### config.mk
export PLATFORM = ihp-sg13g2
export DESIGN_NAME = fetch_sequencer
export DESIGN_NICKNAME = d
export VERILOG_FILES = /design/src/rtl/fetch_pkg.sv /design/src/rtl/fetch_sequencer.sv
export SDC_FILE = /design/constraint.sdc
export NUM_CORES = 1
export LEC_CHECK = 0
export ABC_AREA = 1
export BUFFER_PORTS_ARGS = -buffer_cell sg13g2_buf_2
export CORE_AREA = 35 35 105 108
export CTS_CLUSTER_DIAMETER = 30
export DETAILED_ROUTE_END_ITERATION = 8
export DIE_AREA = 0 0 140 143
export GPL_ROUTABILITY_DRIVEN = 0
export PLACE_DENSITY = 0.89
export SYNTH_ARGS = -nofsm -noshare
export SYNTH_HDL_FRONTEND = slang
export SYNTH_SLANG_ARGS = --single-unit
### constraint.sdc
create_clock -name clk -period 1.5 [get_ports clk]
set_input_delay 0.45 -clock clk [delete_from_list [all_inputs] [get_ports clk]]
set_output_delay 0.45 -clock clk [all_outputs]
set_load 0.05 [all_outputs]
### src/rtl/fetch_pkg.sv
// rtl/fetch_pkg.sv - shared types and constants for the instruction fetch sequencer
package fetch_pkg;

  localparam int FETCH_DATA_W   = 8;
  localparam int FETCH_ADDR_W   = 8;
  localparam int FETCH_LONG_BIT = 7;
  localparam int COUNT_W        = 8;

  typedef enum logic [1:0] {
    S_IDLE,
    S_OP_REQ,
    S_IMM_REQ,
    S_ISSUE
  } state_e;

  localparam logic [FETCH_DATA_W-1:0] RST_OPCODE  = '0;
  localparam logic [FETCH_DATA_W-1:0] RST_OPERAND = '0;
  localparam logic [COUNT_W-1:0]      RST_COUNT   = '0;

endpackage

### src/rtl/fetch_sequencer.sv
// rtl/fetch_sequencer.sv - fetches 1/2-byte instructions, steps the PC and hands them to the decoder
module fetch_sequencer
  import fetch_pkg::*;
#(
  parameter int DATA_W   = FETCH_DATA_W,
  parameter int ADDR_W   = FETCH_ADDR_W,
  parameter int LONG_BIT = FETCH_LONG_BIT
) (
  input  logic               clk,
  input  logic               reset,
  input  logic               run,
  input  logic [ADDR_W-1:0]  pc_value,
  output logic               pc_inc,
  output logic               pc_latch,
  output logic [ADDR_W-1:0]  pc_data,
  output logic               mem_req,
  output logic [ADDR_W-1:0]  mem_addr,
  input  logic               mem_ack,
  input  logic [DATA_W-1:0]  mem_rdata,
  input  logic               redirect,
  input  logic [ADDR_W-1:0]  redirect_addr,
  output logic               instr_valid,
  input  logic               instr_ready,
  output logic [DATA_W-1:0]  opcode,
  output logic [DATA_W-1:0]  operand,
  output logic               halted,
  output logic [COUNT_W-1:0] instr_count
);

  state_e              r_state;
  logic                r_mem_req;
  logic                r_instr_valid;
  logic [DATA_W-1:0]   r_opcode;
  logic [DATA_W-1:0]   r_operand;
  logic [COUNT_W-1:0]  r_instr_count;

  logic                w_handshake;

  assign w_handshake = r_instr_valid & instr_ready;

  // The PC strobes are combinational so the PC steps on the same edge that captures the byte.
  assign pc_inc      = r_mem_req & mem_ack & ~redirect;
  assign pc_latch    = redirect & reset;
  assign pc_data     = pc_latch ? redirect_addr : '0;

  assign mem_req     = r_mem_req;
  assign mem_addr    = pc_value;
  assign instr_valid = r_instr_valid;
  assign opcode      = r_opcode;
  assign operand     = r_operand;
  assign instr_count = r_instr_count;
  assign halted      = (r_state == S_IDLE);

  always_ff @(posedge clk or negedge reset) begin
    if (!reset) begin
      r_state       <= S_IDLE;
      r_mem_req     <= 1'b0;
      r_instr_valid <= 1'b0;
      r_opcode      <= DATA_W'(RST_OPCODE);
      r_operand     <= DATA_W'(RST_OPERAND);
      r_instr_count <= RST_COUNT;
    end else begin
      if (w_handshake) begin
        r_instr_count <= r_instr_count + COUNT_W'(1);
      end

      // A redirect discards any in-flight byte or unaccepted instruction and refetches.
      if (redirect) begin
        if (r_state != S_IDLE) begin
          r_state       <= S_OP_REQ;
          r_mem_req     <= 1'b1;
          r_instr_valid <= 1'b0;
        end
      end else begin
        case (r_state)
          S_IDLE: begin
            if (run) begin
              r_state   <= S_OP_REQ;
              r_mem_req <= 1'b1;
            end
          end
          S_OP_REQ: begin
            if (mem_ack) begin
              r_opcode <= mem_rdata;
              if (mem_rdata[LONG_BIT]) begin
                r_state <= S_IMM_REQ;
              end else begin
                r_operand     <= '0;
                r_state       <= S_ISSUE;
                r_mem_req     <= 1'b0;
                r_instr_valid <= 1'b1;
              end
            end
          end
          S_IMM_REQ: begin
            if (mem_ack) begin
              r_operand     <= mem_rdata;
              r_state       <= S_ISSUE;
              r_mem_req     <= 1'b0;
              r_instr_valid <= 1'b1;
            end
          end
          S_ISSUE: begin
            if (instr_ready) begin
              r_instr_valid <= 1'b0;
              if (run) begin
                r_state   <= S_OP_REQ;
                r_mem_req <= 1'b1;
              end else begin
                r_state <= S_IDLE;
              end
            end
          end
        endcase
      end
    end
  end

endmodule

; Word level (Yosys, flattened, before mapping)
; Cells that the tools add are included.
[word_totals]
ff_bits = 28
in_bits = 30
out_inout_bits = 45
word_cells = 62
[op_classes]
add_sub_neg = 1
n_eq_ne = 12
muxes = 29
n_bitwise = 5
reduce_logical = 9
[op_table]
columns = op, n
row1 = $mux W8, 4
row2 = $pmux W8 S2, 1
row3 = $mux W1, 15
row4 = $ne A3 B3 Y1 const B, 5
row5 = $reduce_and A5 Y1, 3
row6 = $mux W2, 6
row7 = $add A8 B1 Y8 const B, 1
row8 = $pmux W2 S4, 1
row9 = $ne A2 B2 Y1 const B, 3
row10 = $reduce_and A6 Y1, 1
row11 = $and A1 B1 Y1, 4
row12 = $eq A2 B2 Y1 const B, 2
row13 = $pmux W1 S4, 1
row14 = $reduce_bool A2 Y1, 2
row15 = $reduce_bool A4 Y1, 1
row16 = $pmux W1 S3, 1
row17 = $reduce_and A3 Y1, 1
row18 = $eq A2 B1 Y1 const B, 1
row19 = $logic_not A2 Y1, 1
row20 = $ne A2 B1 Y1 const B, 1
row21 = $not A1 Y1, 1

; Logic depth before layout (Yosys ltp)
; Gate-level depths: netlist (run 1).
[logic_depth]
ltp_word = 4
depth_mapped = 8
mapped_depth_nobuf = 8

; Worst setup path after synthesis (run 1)
; No wires, ideal clock.
[synth_timing]
path_kind = input to output
from = input reset
to = output pc_data[0]
arrival_time_ps = 960
required_time_ps = 1050
setup_slack_ps = 90
path_stages = 2
path_buffers = 0
cell_sequence = nand2_1 nor2b_1
[synth_via]
elab_chain_cells = 2
[synth_lines]
columns = element, line_no
row1 = from (decl), fetch_sequencer.sv:10  ; input logic reset,
row2 = $and A1 B1 Y1, fetch_sequencer.sv:43  ; assign pc_latch = redirect & reset;
row3 = $mux W8, fetch_sequencer.sv:44  ; assign pc_data = pc_latch ? redirect_addr : '0;
row4 = to (decl), fetch_sequencer.sv:15  ; output logic [ADDR_W-1:0] pc_data,
; Every way passes these cells.

; Worst setup path in the final report (run 1)
[layout_timing]
from = input redirect
to = output pc_data[3]
[layout_via]
elab_chain_cells = 2
[layout_lines]
columns = element, line_no
row1 = from (decl), fetch_sequencer.sv:20  ; input logic redirect,
row2 = $and A1 B1 Y1, fetch_sequencer.sv:43
row3 = $mux W8, fetch_sequencer.sv:44
; Every way passes these cells.

==> results of run 1 <==
## logic make-up (layout without fill, tap and decap cells)
| logic type | Yosys count | in the layout | share of synthesized area [%] |
|---|---|---|---|
| compound gates | 27 | 27 | 10.6 |
| xor+xnor | 5 | 5 | 3.05 |
| buf+inv | 27 | 90 | 7.62 |
| flops | 28 | 28 | 57.6 |
| simple gates | 60 | 60 | 21.1 |
## power breakdown
part / internal, W / total (W) / switching, W
clock: 0.000123 / 0.000262 / 0.000139
combinational: 0.000329 / 0.00114 / 0.000815
sequential: 0.00143 / 0.00158 / 0.000146
total: 0.00188 / 0.00298 / 0.00110
## cells in the final DEF, fill, tap and decap left out, types with 3 or more instances in the layout
master	n
sg13g2_nand3_1	7
sg13g2_nor2_1	6
sg13g2_nand2_1	27
sg13g2_inv_1	16
sg13g2_xor2_1	3
sg13g2_nor2b_1	10
sg13g2_buf_2	59
sg13g2_dfrbpq_1	28
sg13g2_a21oi_1	5
sg13g2_buf_4	6
sg13g2_buf_1	9
sg13g2_nand2_2	4
sg13g2_o21ai_1	20
## metrics by stage
step	std cells	setup WS, ps
global placement	205	86.4
global route	210	4.53
detailed placement	205	62.7
CTS	210	59.7
floorplan	147	90.0
finish	210	99.2
## cell type report
class                   count  share of cell area, %
multi-input cells          92                   27.8
clock buffers               5                   2.44
repair buffers             69                   20.7
flip-flops and latches     28                   46.1
inverters                  16                   2.93
## routing by layer
metal   global-route usage (%)  up-vias  routed length [um]
Metal5                       0        -                   0
Metal4                       0        0                  43
Metal1                       -      612                   -
Metal2                    10.9      463                3640
Metal3                    5.84        8                2330
## critical path: cells and delay by family
kind | cells | cell delay [ps]
buffers and inverters | 3 | 370
and+or+nand+nor | 2 | 140
## what timing repair did
action | CTS | global route
hold endpoints to repair | 0 | 0
setup endpoints to repair | 0 | 1
resized for setup | 0 | 2
## state kept, by name, indices dropped and copies added (netlist names)
register and cells:
mem_req 1, instr_count 8, operand 8, r_state 2, opcode 8, instr_valid 1
## cells in the mapped netlist
cell type | number | share of area, %
sg13g2_dfrbpq_1 | 28 | 58
sg13g2_a21oi_1 | 5 | 1.9
sg13g2_a21o_1 | 2 | 1.1
sg13g2_nand3b_1 | 1 | 0.53
sg13g2_buf_1 | 9 | 2.7
sg13g2_nor2b_2 | 2 | 1.1
sg13g2_nand2_2 | 4 | 1.8
sg13g2_nor3_1 | 2 | 0.76
sg13g2_nand3_1 | 7 | 2.7
sg13g2_nor2b_1 | 10 | 3.8
sg13g2_inv_1 | 16 | 3.7
sg13g2_xor2_1 | 3 | 1.8
sg13g2_and2_1 | 1 | 0.38
sg13g2_xnor2_1 | 2 | 1.2
sg13g2_buf_4 | 2 | 1.2
sg13g2_nand2_1 | 27 | 8.2
sg13g2_o21ai_1 | 20 | 7.6
sg13g2_nor2_1 | 6 | 1.8
## how the worst max path moves through the flow
stage / from / endpoint / cells after the start
2_1_floorplan: reset / pc_data[0] / 2
5_1_grt: redirect / pc_data[4] / 5
3_3_place_gp: redirect / pc_data[0] / 5
4_1_cts: redirect / pc_data[4] / 5
6_report: redirect / pc_data[3] / 5
3_5_place_dp: redirect / pc_data[5] / 5
==> metrics.md, run 1 <==
| Metric | Value |
|---|---|
| Cell leakage power | 125 nW |
| Number of placed I/O pins | 75 |
| Final worst path period need | 1400 ps |
| Source-to-sink clock delay at the later pin of the worst-skew pair | 190 ps |
| Rel. slew slack | 91.2% |
| Reg2reg path depth | 6 |
| Antenna violations before repair | 0 |
| Num Clock Sinks | 28 |
| Maximum fanout along the worst path | 8 |
| Required time reported for the critical path endpoint | 1050 ps |
| Gr usage total | 4.03% |
| Number of flip-flops and latches in the synthesized netlist | 28 |
| DR DRC count | 0 |
| Final hold violation count | 0 |
| Final count of negative-setup-slack endpoints | 0 |
| Final design utilization | 62.8% |
| Maximum buffer depth of the clock tree | 2 |
| Vias in the first global route | 1,060 |
| First-pass GRT wire length | 8260 um |
| CTS tree | built |
| Number of buffer cells added on primary ports | 58 |
| Worst hold-check slack | 290 ps |
| Core Area | 0.00474 mm2 |
| Fill count | 260 |
| Layout Cell Area excl Fill | 0.00297 mm2 |
| Final count of pins violating max slew | 0 |
| Number of different library cells in the post-synthesis netlist | 18 |
| Hold buffer count at CTS | 0 |
| Critical path class | input pin to output pin |
| Worst reg2reg path endpoint | operand[4] |
| Detail-routed via count per cell | 5.16 |
| Slack of the worst reg-to-reg path | 420 ps |
| Share of final-layout standard cells stronger than drive strength 1 | 33.8% |
| First-pass DRT Iterations | 4 |
| Status | finished clean |
| Share of the clock period used by the worst path | 93.4% |
| Global route overflow | 0 |
| Root Buffer Master | sg13g2_buf_4 |
| Remaining antenna violation count after routing | 0 |
| Detailed router's first-iteration violation count | 32 |
| WHS Endpoint | operand[7] |
| Count of inserted tapcells | 0 |
| Nets | 242 |
| Floorplan die area | 0.0200 mm2 |
| Cells along the critical path | buf_2, nand2_1, buf_2, nor2b_1, buf_2 |
| Startpoint of the lowest-slack register-to-register path | r_state[1] |
| RSZ-0062 raised after global routing | false |
| Max VDD drop | 7770 uV |
| Critical path's most frequent cell | sg13g2_buf_2 |
| Crit. End Element | output pin |
| Net count after synthesis | 177 |
| Power density over the cells | 1000 mW/mm2 |
| Synthesized area per cell | 16.2 um2 |
| Hold WC Path Type | flop to flop |
| Clk pin slew, worst setup/hold paths | 50 ps |
| Max frequency | 0.714 GHz |
| Count of mapped cells out of synthesis | 147 |
| Total Power | 0.00298 W |
| Detailed Route WL | 6010 um |
| Biggest cell delay along the critical path | 160 ps |
| Startpoint of the lowest-slack hold path | operand[7] |
| Cell depth of the worst hold path | 2 |
| Number of buffers created by CTS | 5 |
| Syn-to-layout area delta | 24.9% |
| Row cnt | 18 |
| Synthesized cell area | 0.00238 mm2 |
| Ant diodes | 0 |
| Setup Total Neg Slack | 0 ps |
| Overall die height | 143 um |
| Slowest-stage cell, CP | sg13g2_buf_2 |
| Die width | 140 um |
| Crit path DAT | 950 ps |
| Multi-input gate area in the final layout | 827 um2 |
| Post-CTS Setup Bufs | 0 |
| Clock Skews | 3.06 ps |
| Synth Warn # | 1 |
| Slew at the pin with the worst max-slew slack | 220 ps |
| Largest net degree at the start of global routing | 9 |
| Area of all sequential standard cells | 0.00137 mm2 |
| Type of origin of the critical path | input pin |
| Maximum capacitance violations | 0 |
| HPWL Detailed | 5190 um |
| Post-Place Cell Area | 0.00289 mm2 |
| Fraction of the yosys area taken by sequential cells | 57.6% |
| Htree depth | 2 |
| Routed vias | 1,083 |
| Max-fanout violation count | 0 |
| Average detailed-routed wire length per instance | 28.6 um |
| Effective utilization at floorplan | 50.3% |
Note: power is estimated with default switching activity, not from simulation.
==> run 2: changes to the inputs <==
--- a/config.mk
+++ b/config.mk
@@ -12,7 +12,8 @@
 export DETAILED_ROUTE_END_ITERATION = 8
 export DIE_AREA = 0 0 140 143
 export GPL_ROUTABILITY_DRIVEN = 0
-export PLACE_DENSITY = 0.89
+export GPL_TIMING_DRIVEN = 0
+export PLACE_DENSITY_LB_ADDON = 0.3
 export SYNTH_ARGS = -nofsm -noshare
 export SYNTH_HDL_FRONTEND = slang
 export SYNTH_SLANG_ARGS = --single-unit
==> run 2 against run 1 <==
Maximum frequency shrank 4.1%. Clock skew shrank 1.5 ps. Worst setup slack lost 59 ps. Total power is 1.5% higher. Sequential share of layout area is 2.8 points lower. Combinational power grew 4%. Via count grew 7.8%. Register-to-register slack worse by 100 ps. Largest power group unchanged.
==> metrics.md, run 2 (synthesis results as in run 1) <==
| Metric | Value |
|---|---|
| Status | finished clean |
| Num Clock Sinks | 28 |
| Gr usage total | 4.40% |
| Share of the clock period used by the worst path | 97.3% |
| Ant diodes | 0 |
| Maximum fanout along the worst path | 8 |
| WHS Endpoint | operand[0] |
| First-pass GRT wire length | 9170 um |
| Required time reported for the critical path endpoint | 1050 ps |
| HPWL Detailed | 5600 um |
| Syn-to-layout area delta | 33.1% |
| Count of inserted tapcells | 0 |
| Global route overflow | 0 |
| Htree depth | 2 |
| Max-fanout violation count | 0 |
| Clock Skews | 1.56 ps |
| Row cnt | 18 |
| Rel. slew slack | 91.2% |
| Vias in the first global route | 1,173 |
| Maximum capacitance violations | 0 |
| Final std cells w/o fill | 226 |
| Post-Place Cell Area | 0.00302 mm2 |
| Detailed Route WL | 6540 um |
| Max VDD drop | 12,200 uV |
| Worst reg2reg path endpoint | operand[1] |
| Largest net degree at the start of global routing | 9 |
| Metal3 wirelength from detailed routing | 2600 um |
| Source-to-sink clock delay at the later pin of the worst-skew pair | 190 ps |
| Hold buffer count at CTS | 0 |
| Biggest cell delay along the critical path | 160 ps |
| Remaining antenna violation count after routing | 0 |
| Maximum buffer depth of the clock tree | 2 |
| DR DRC count | 0 |
| Final count of negative-setup-slack endpoints | 0 |
| Final design utilization | 66.9% |
| Wire length on Metal2 | 3900 um |
| Fraction of power spent switching nets | 37.1% |
| Most common cell after layout, fill and taps aside | sg13g2_buf_2 |
| Routed vias | 1,168 |
| Setup Total Neg Slack | 0 ps |
| Average detailed-routed wire length per instance | 28.9 um |
| Crit. End Element | output pin |
| Final hold violation count | 0 |
| Cell depth of the worst hold path | 2 |
| Overall die height | 143 um |
| Share of final-layout standard cells stronger than drive strength 1 | 36.3% |
| Root Buffer Master | sg13g2_buf_4 |
| Nets | 258 |
| Final count of pins violating max slew | 0 |
| Number of buffer cells added on primary ports | 66 |
| Critical path class | input pin to output pin |
| Type of origin of the critical path | input pin |
| Startpoint of the lowest-slack hold path | operand[0] |
| Startpoint of the lowest-slack register-to-register path | r_state[1] |
| Effective utilization at floorplan | 50.3% |
| Max frequency | 0.685 GHz |
| Cell total after placement | 219 |
| Hold WC Path Type | flop to flop |
| Net load switching power | 0.00113 W |
| Sequential share of power | 51.9% |
| Core Area | 0.00474 mm2 |
| Critical path's most frequent cell | sg13g2_buf_2 |
| Clk pin slew, worst setup/hold paths | 50 ps |
| Reg2reg path depth | 7 |
| Slack of the worst reg-to-reg path | 320 ps |
| Number of placed I/O pins | 75 |
| Clk pwr share | 8.8% |
| Slew at the pin with the worst max-slew slack | 221 ps |
| Final worst path period need | 1460 ps |
| Cell internal power dissipation | 0.00191 W |
| Antenna violations before repair | 0 |
| Layout Cell Area excl Fill | 0.00317 mm2 |
| Cell leakage power | 121 nW |
| Floorplan die area | 0.0200 mm2 |
| Top library cells by usage in the layout, fill and taps aside | 62 x sg13g2_buf_2, 28 x sg13g2_dfrbpq_1, 26 x sg13g2_nand2_1 |
| Detailed router's first-iteration violation count | 41 |
| CTS tree | built |
| Cells along the critical path | buf_2, buf_8, nand2_2, buf_4, nor2b_1, buf_2 |
| Power density over the cells | 957 mW/mm2 |
| Fraction of power consumed by combinational cells | 39.3% |
| Die width | 140 um |
| Number of buffers created by CTS | 5 |
| Total length of routed Metal4 wires | 46 um |
| Total Power | 0.00303 W |
| Detail-routed via count per cell | 5.17 |
| First-pass DRT Iterations | 4 |
| Slowest-stage cell, CP | sg13g2_buf_2 |
| Crit path DAT | 1010 ps |
-- run 2: cell count changes in the layout (fill, tap and decap cells not counted), sizes merged --
cell	delta
buf	+16
-- run 2: layout make-up --
| class | instances | area (um2) |
|---|---|---|
| Fill cell | 226 | 1570 |
| Buffer | 11 | 94.3 |
| Multi-Input combinational cell | 92 | 831 |
| Sequential cell | 28 | 1370 |
| Timing Repair Buffer | 74 | 711 |
| Clock buffer | 5 | 72.6 |
| Inverter | 16 | 87.1 |
-- run 2: how the worst max path moves through the flow --
stage | startpoint | to | slack [ps]
detailed placement | reset | pc_data[0] | -220
finish | reset | pc_data[2] | 40
CTS | reset | pc_data[0] | 10
floorplan | reset | pc_data[0] | 90
global placement | reset | pc_data[6] | -280
global route | reset | pc_data[2] | -10
-- run 2: routing by layer --
layer   vias to the layer above  part of all wire, %  track usage (%)
Metal5                        -                    0                0
Metal4                        0                 0.70                0
Metal3                       10                   40             6.58
Metal2                      516                   60             11.6
Metal1                      642                    -                -
-- run 2: repair_timing --
action | in CTS | in global routing
endpoints found under the setup margin | 9 | 7
setup buffers | 2 | 0
resized for setup | 5 | 4
pin swaps | 1 | 0
-- run 2: power groups by stage --
stage                     Sequential, W  Combinational [W]  Clock [W]
after detailed placement        0.00159            0.00121          0
after global routing            0.00160            0.00129   0.000297
after CTS                       0.00158            0.00121   0.000277
after global placement          0.00157            0.00118          0
after floorplan                 0.00201           0.000370          0
final                           0.00157            0.00119   0.000267
-- run 2: critical path, delay by kind of cell --
family,cells,cell delay (ps)
buffers and inverters,4,430
AND/OR/NAND/NOR,2,120
-- run 2: through the flow --
stage               worst slack (ps)  hold WS [ps]
floorplan                       90.0           336
detailed placement              -222           284
CTS                             9.58           298
finish                          40.1           294
global placement                -281           278
global route                   -12.5           317
==> run 3: changes to the inputs <==
--- a/config.mk
+++ b/config.mk
@@ -5,12 +5,12 @@
 export SDC_FILE = /design/constraint.sdc
 export NUM_CORES = 1
 export LEC_CHECK = 0
-export ABC_AREA = 1
+export ABC_AREA = 0
 export BUFFER_PORTS_ARGS = -buffer_cell sg13g2_buf_2
-export CORE_AREA = 35 35 105 108
+export CORE_AREA = 35 35 115 102
 export CTS_CLUSTER_DIAMETER = 30
 export DETAILED_ROUTE_END_ITERATION = 8
-export DIE_AREA = 0 0 140 143
+export DIE_AREA = 0 0 150 137
 export GPL_ROUTABILITY_DRIVEN = 0
 export GPL_TIMING_DRIVEN = 0
 export PLACE_DENSITY_LB_ADDON = 0.3
==> run 3 against run 2 <==
Routed wire length grew 6.9%. Combinational power is 6% higher. Maximum frequency rose by 0.15%. Final cell count shrank 5.3%. Synthesized area rose by 2.8%. Critical path depth did not move. Critical endpoint is now pc_data[4].
==> metrics.md, run 3 <==
| Metric | Value |
|---|---|
| Count of mapped cells out of synthesis | 135 |
| Overall die height | 137 um |
| Number of buffers created by CTS | 5 |
| Die width | 150 um |
| Final std cells w/o fill | 214 |
| Net count after synthesis | 165 |
| Max frequency | 0.686 GHz |
| Crit. End Element | output pin |
| Cell total after placement | 210 |
| Most common cell after layout, fill and taps aside | sg13g2_buf_2 |
| Worst hold-check slack | 294 ps |
| Global route overflow | 0 |
| Synthesized area per cell | 18.1 um2 |
| Number of placed I/O pins | 75 |
| Ant diodes | 0 |
| Routed vias | 1,147 |
| Number of different library cells in the post-synthesis netlist | 24 |
| Antenna violations before repair | 0 |
| Crit path DAT | 1010 ps |
| Dominant synthesized flop cell | sg13g2_dfrbpq_1 |
| HPWL Detailed | 5990 um |
| Top cells by area in the synthesized netlist | sg13g2_dfrbpq_1 56%, sg13g2_mux2_1 7.4%, sg13g2_and2_1 4.4% |
| Number of buffer cells added on primary ports | 66 |
| Final worst path period need | 1460 ps |
| Gr usage total | 4.53% |
| Status | finished clean |
| Detailed Route WL | 6990 um |
| Vias in the first global route | 1,207 |
| Fraction of post-synthesis cell area in the top cell type by area | 56.0% |
| Max-fanout violation count | 0 |
| Cell depth of the worst hold path | 1 |
| Detailed router's first-iteration violation count | 79 |
| Final count of negative-setup-slack endpoints | 0 |
| Maximum fanout along the worst path | 8 |
| Hold WC Path Type | flop to flop |
| Slew at the pin with the worst max-slew slack | 293 ps |
| Clock Skews | 4.65 ps |
| Root Buffer Master | sg13g2_buf_4 |
| Final hold violation count | 0 |
| Share of the clock period used by the worst path | 97.2% |
| Nets | 246 |
| Row cnt | 16 |
| RSZ-0062 raised after global routing | false |
| Cell with the most instances after synthesis | sg13g2_dfrbpq_1 |
| Most frequent cells after synthesis | 28 x sg13g2_dfrbpq_1, 12 x sg13g2_and2_1, 12 x sg13g2_inv_1, 12 x sg13g2_nand2_1, 12 x sg13g2_o21ai_1 |
| Num Clock Sinks | 28 |
| Reg2reg path depth | 7 |
| DR DRC count | 0 |
| Rel. slew slack | 88.3% |
| Type of origin of the critical path | input pin |
| First-pass GRT wire length | 9920 um |
| Final count of pins violating max slew | 0 |
| Critical path class | input pin to output pin |
| Worst setup path start | reset |
| Clk pin slew, worst setup/hold paths | 40 ps |
| Floorplan die area | 0.0206 mm2 |
| Required time reported for the critical path endpoint | 1050 ps |
| Slack of the worst reg-to-reg path | 390 ps |
| Syn-to-layout area delta | 37.2% |
| Largest net degree at the start of global routing | 9 |
| Fraction of the yosys area taken by sequential cells | 56.0% |
| Hold buffer count at CTS | 0 |
| Max VDD drop | 8320 uV |
| Number of flip-flops and latches in the synthesized netlist | 28 |
| Cell leakage power | 118 nW |
| Htree depth | 2 |
| Most area-hungry cell type in the Yosys netlist | sg13g2_dfrbpq_1 |
| Startpoint of the lowest-slack hold path | instr_count[7] |
| PnR worst setup slack | 42.3 ps |
| First-pass DRT Iterations | 4 |
| Synth Warn # | 1 |
| Maximum capacitance violations | 0 |
| Worst reg2reg path endpoint | operand[6] |
| Power density over the cells | 920 mW/mm2 |
| Source-to-sink clock delay at the later pin of the worst-skew pair | 190 ps |
| WHS Endpoint | instr_count[7] |
| Count of inserted tapcells | 0 |
| Maximum buffer depth of the clock tree | 2 |
| CTS tree | built |
| Top library cells by usage in the layout, fill and taps aside | 58 x sg13g2_buf_2, 28 x sg13g2_dfrbpq_1, 15 x sg13g2_buf_1 |
| Share of final-layout standard cells stronger than drive strength 1 | 41.6% |
| Worst slack at placement | -454 ps |
| Effective utilization at floorplan | 50.8% |
| Startpoint of the lowest-slack register-to-register path | r_state[0] |
| Remaining antenna violation count after routing | 0 |
| Synthesized cell area | 0.00245 mm2 |
| Average detailed-routed wire length per instance | 32.7 um |
| Detail-routed via count per cell | 5.36 |
| Core Area | 0.00482 mm2 |
## run 3: worst max-delay path: stages
cell           delay, ps
sg13g2_buf_4          90
sg13g2_buf_8          70
sg13g2_and2_1        110
sg13g2_buf_8          90
sg13g2_and2_2        110
sg13g2_buf_8          90
## run 3: cells by family (layout without fill, tap and decap cells)
| family | after synthesis | count (layout) | synth area share (%) |
|---|---|---|---|
| AO/OA/AOI/OAI | 19 | 19 | 8.15 |
| XOR/XNOR | 8 | 8 | 4.74 |
| buffers and inverters | 25 | 104 | 7.64 |
| flip-flops | 28 | 28 | 56.0 |
| multiplexers | 10 | 10 | 7.41 |
| AND/OR/NAND/NOR | 45 | 45 | 16.0 |
## run 3: worst max path at each step
| stage | to | slack [ps] | depth (start not counted) |
|---|---|---|---|
| after floorplan | pc_data[0] | 20 | 4 |
| after global placement | pc_data[5] | -250 | 5 |
| after detailed placement | pc_data[1] | -450 | 8 |
| after CTS | pc_data[4] | 2 | 7 |
| after global routing | pc_data[4] | 8 | 6 |
| final | pc_data[4] | 40 | 6 |
## run 3: metal layers
layer | track usage, % | vias up | routed length (um)
Metal3 | 7.32 | 14 | 3120
Metal5 | 0 | - | 0
Metal1 | - | 617 | -
Metal2 | 11.1 | 516 | 3800
Metal4 | 0 | 0 | 73
## run 3: cell type report
| class | instances | area (um2) |
|---|---|---|
| fillers | 236 | 1460 |
| flip-flops and latches | 28 | 1370 |
| multi-input cells | 82 | 911 |
| repair buffers | 76 | 833 |
| plain buffers | 11 | 105 |
| clock buffers | 5 | 72.6 |
| inverters | 12 | 65.3 |
## run 3: power breakdown
group          switching [W]  internal [W]  total, W
Combinational       0.000828      0.000429   0.00126
Sequential          0.000129       0.00143   0.00156
Clock               0.000148      0.000123  0.000271
## run 3: timing repair
item / 4_1_cts / 5_1_grt
setup buffers: 2 / 0
resized for setup: 25 / 0
setup endpoints to repair: 9 / 7
pin swaps: 1 / 0
## run 3: stage by stage
step	cell area, um2	utilization (%)	TNS, ps	total power [W]
floorplan	2470	-	0	0.00242
global placement	3070	63.7	-2150	0.00280
detailed placement	3140	65.1	-3770	0.00284
CTS	3370	69.9	0	0.00313
global route	3360	69.7	0	0.00323
finish	3360	69.7	0	0.00309
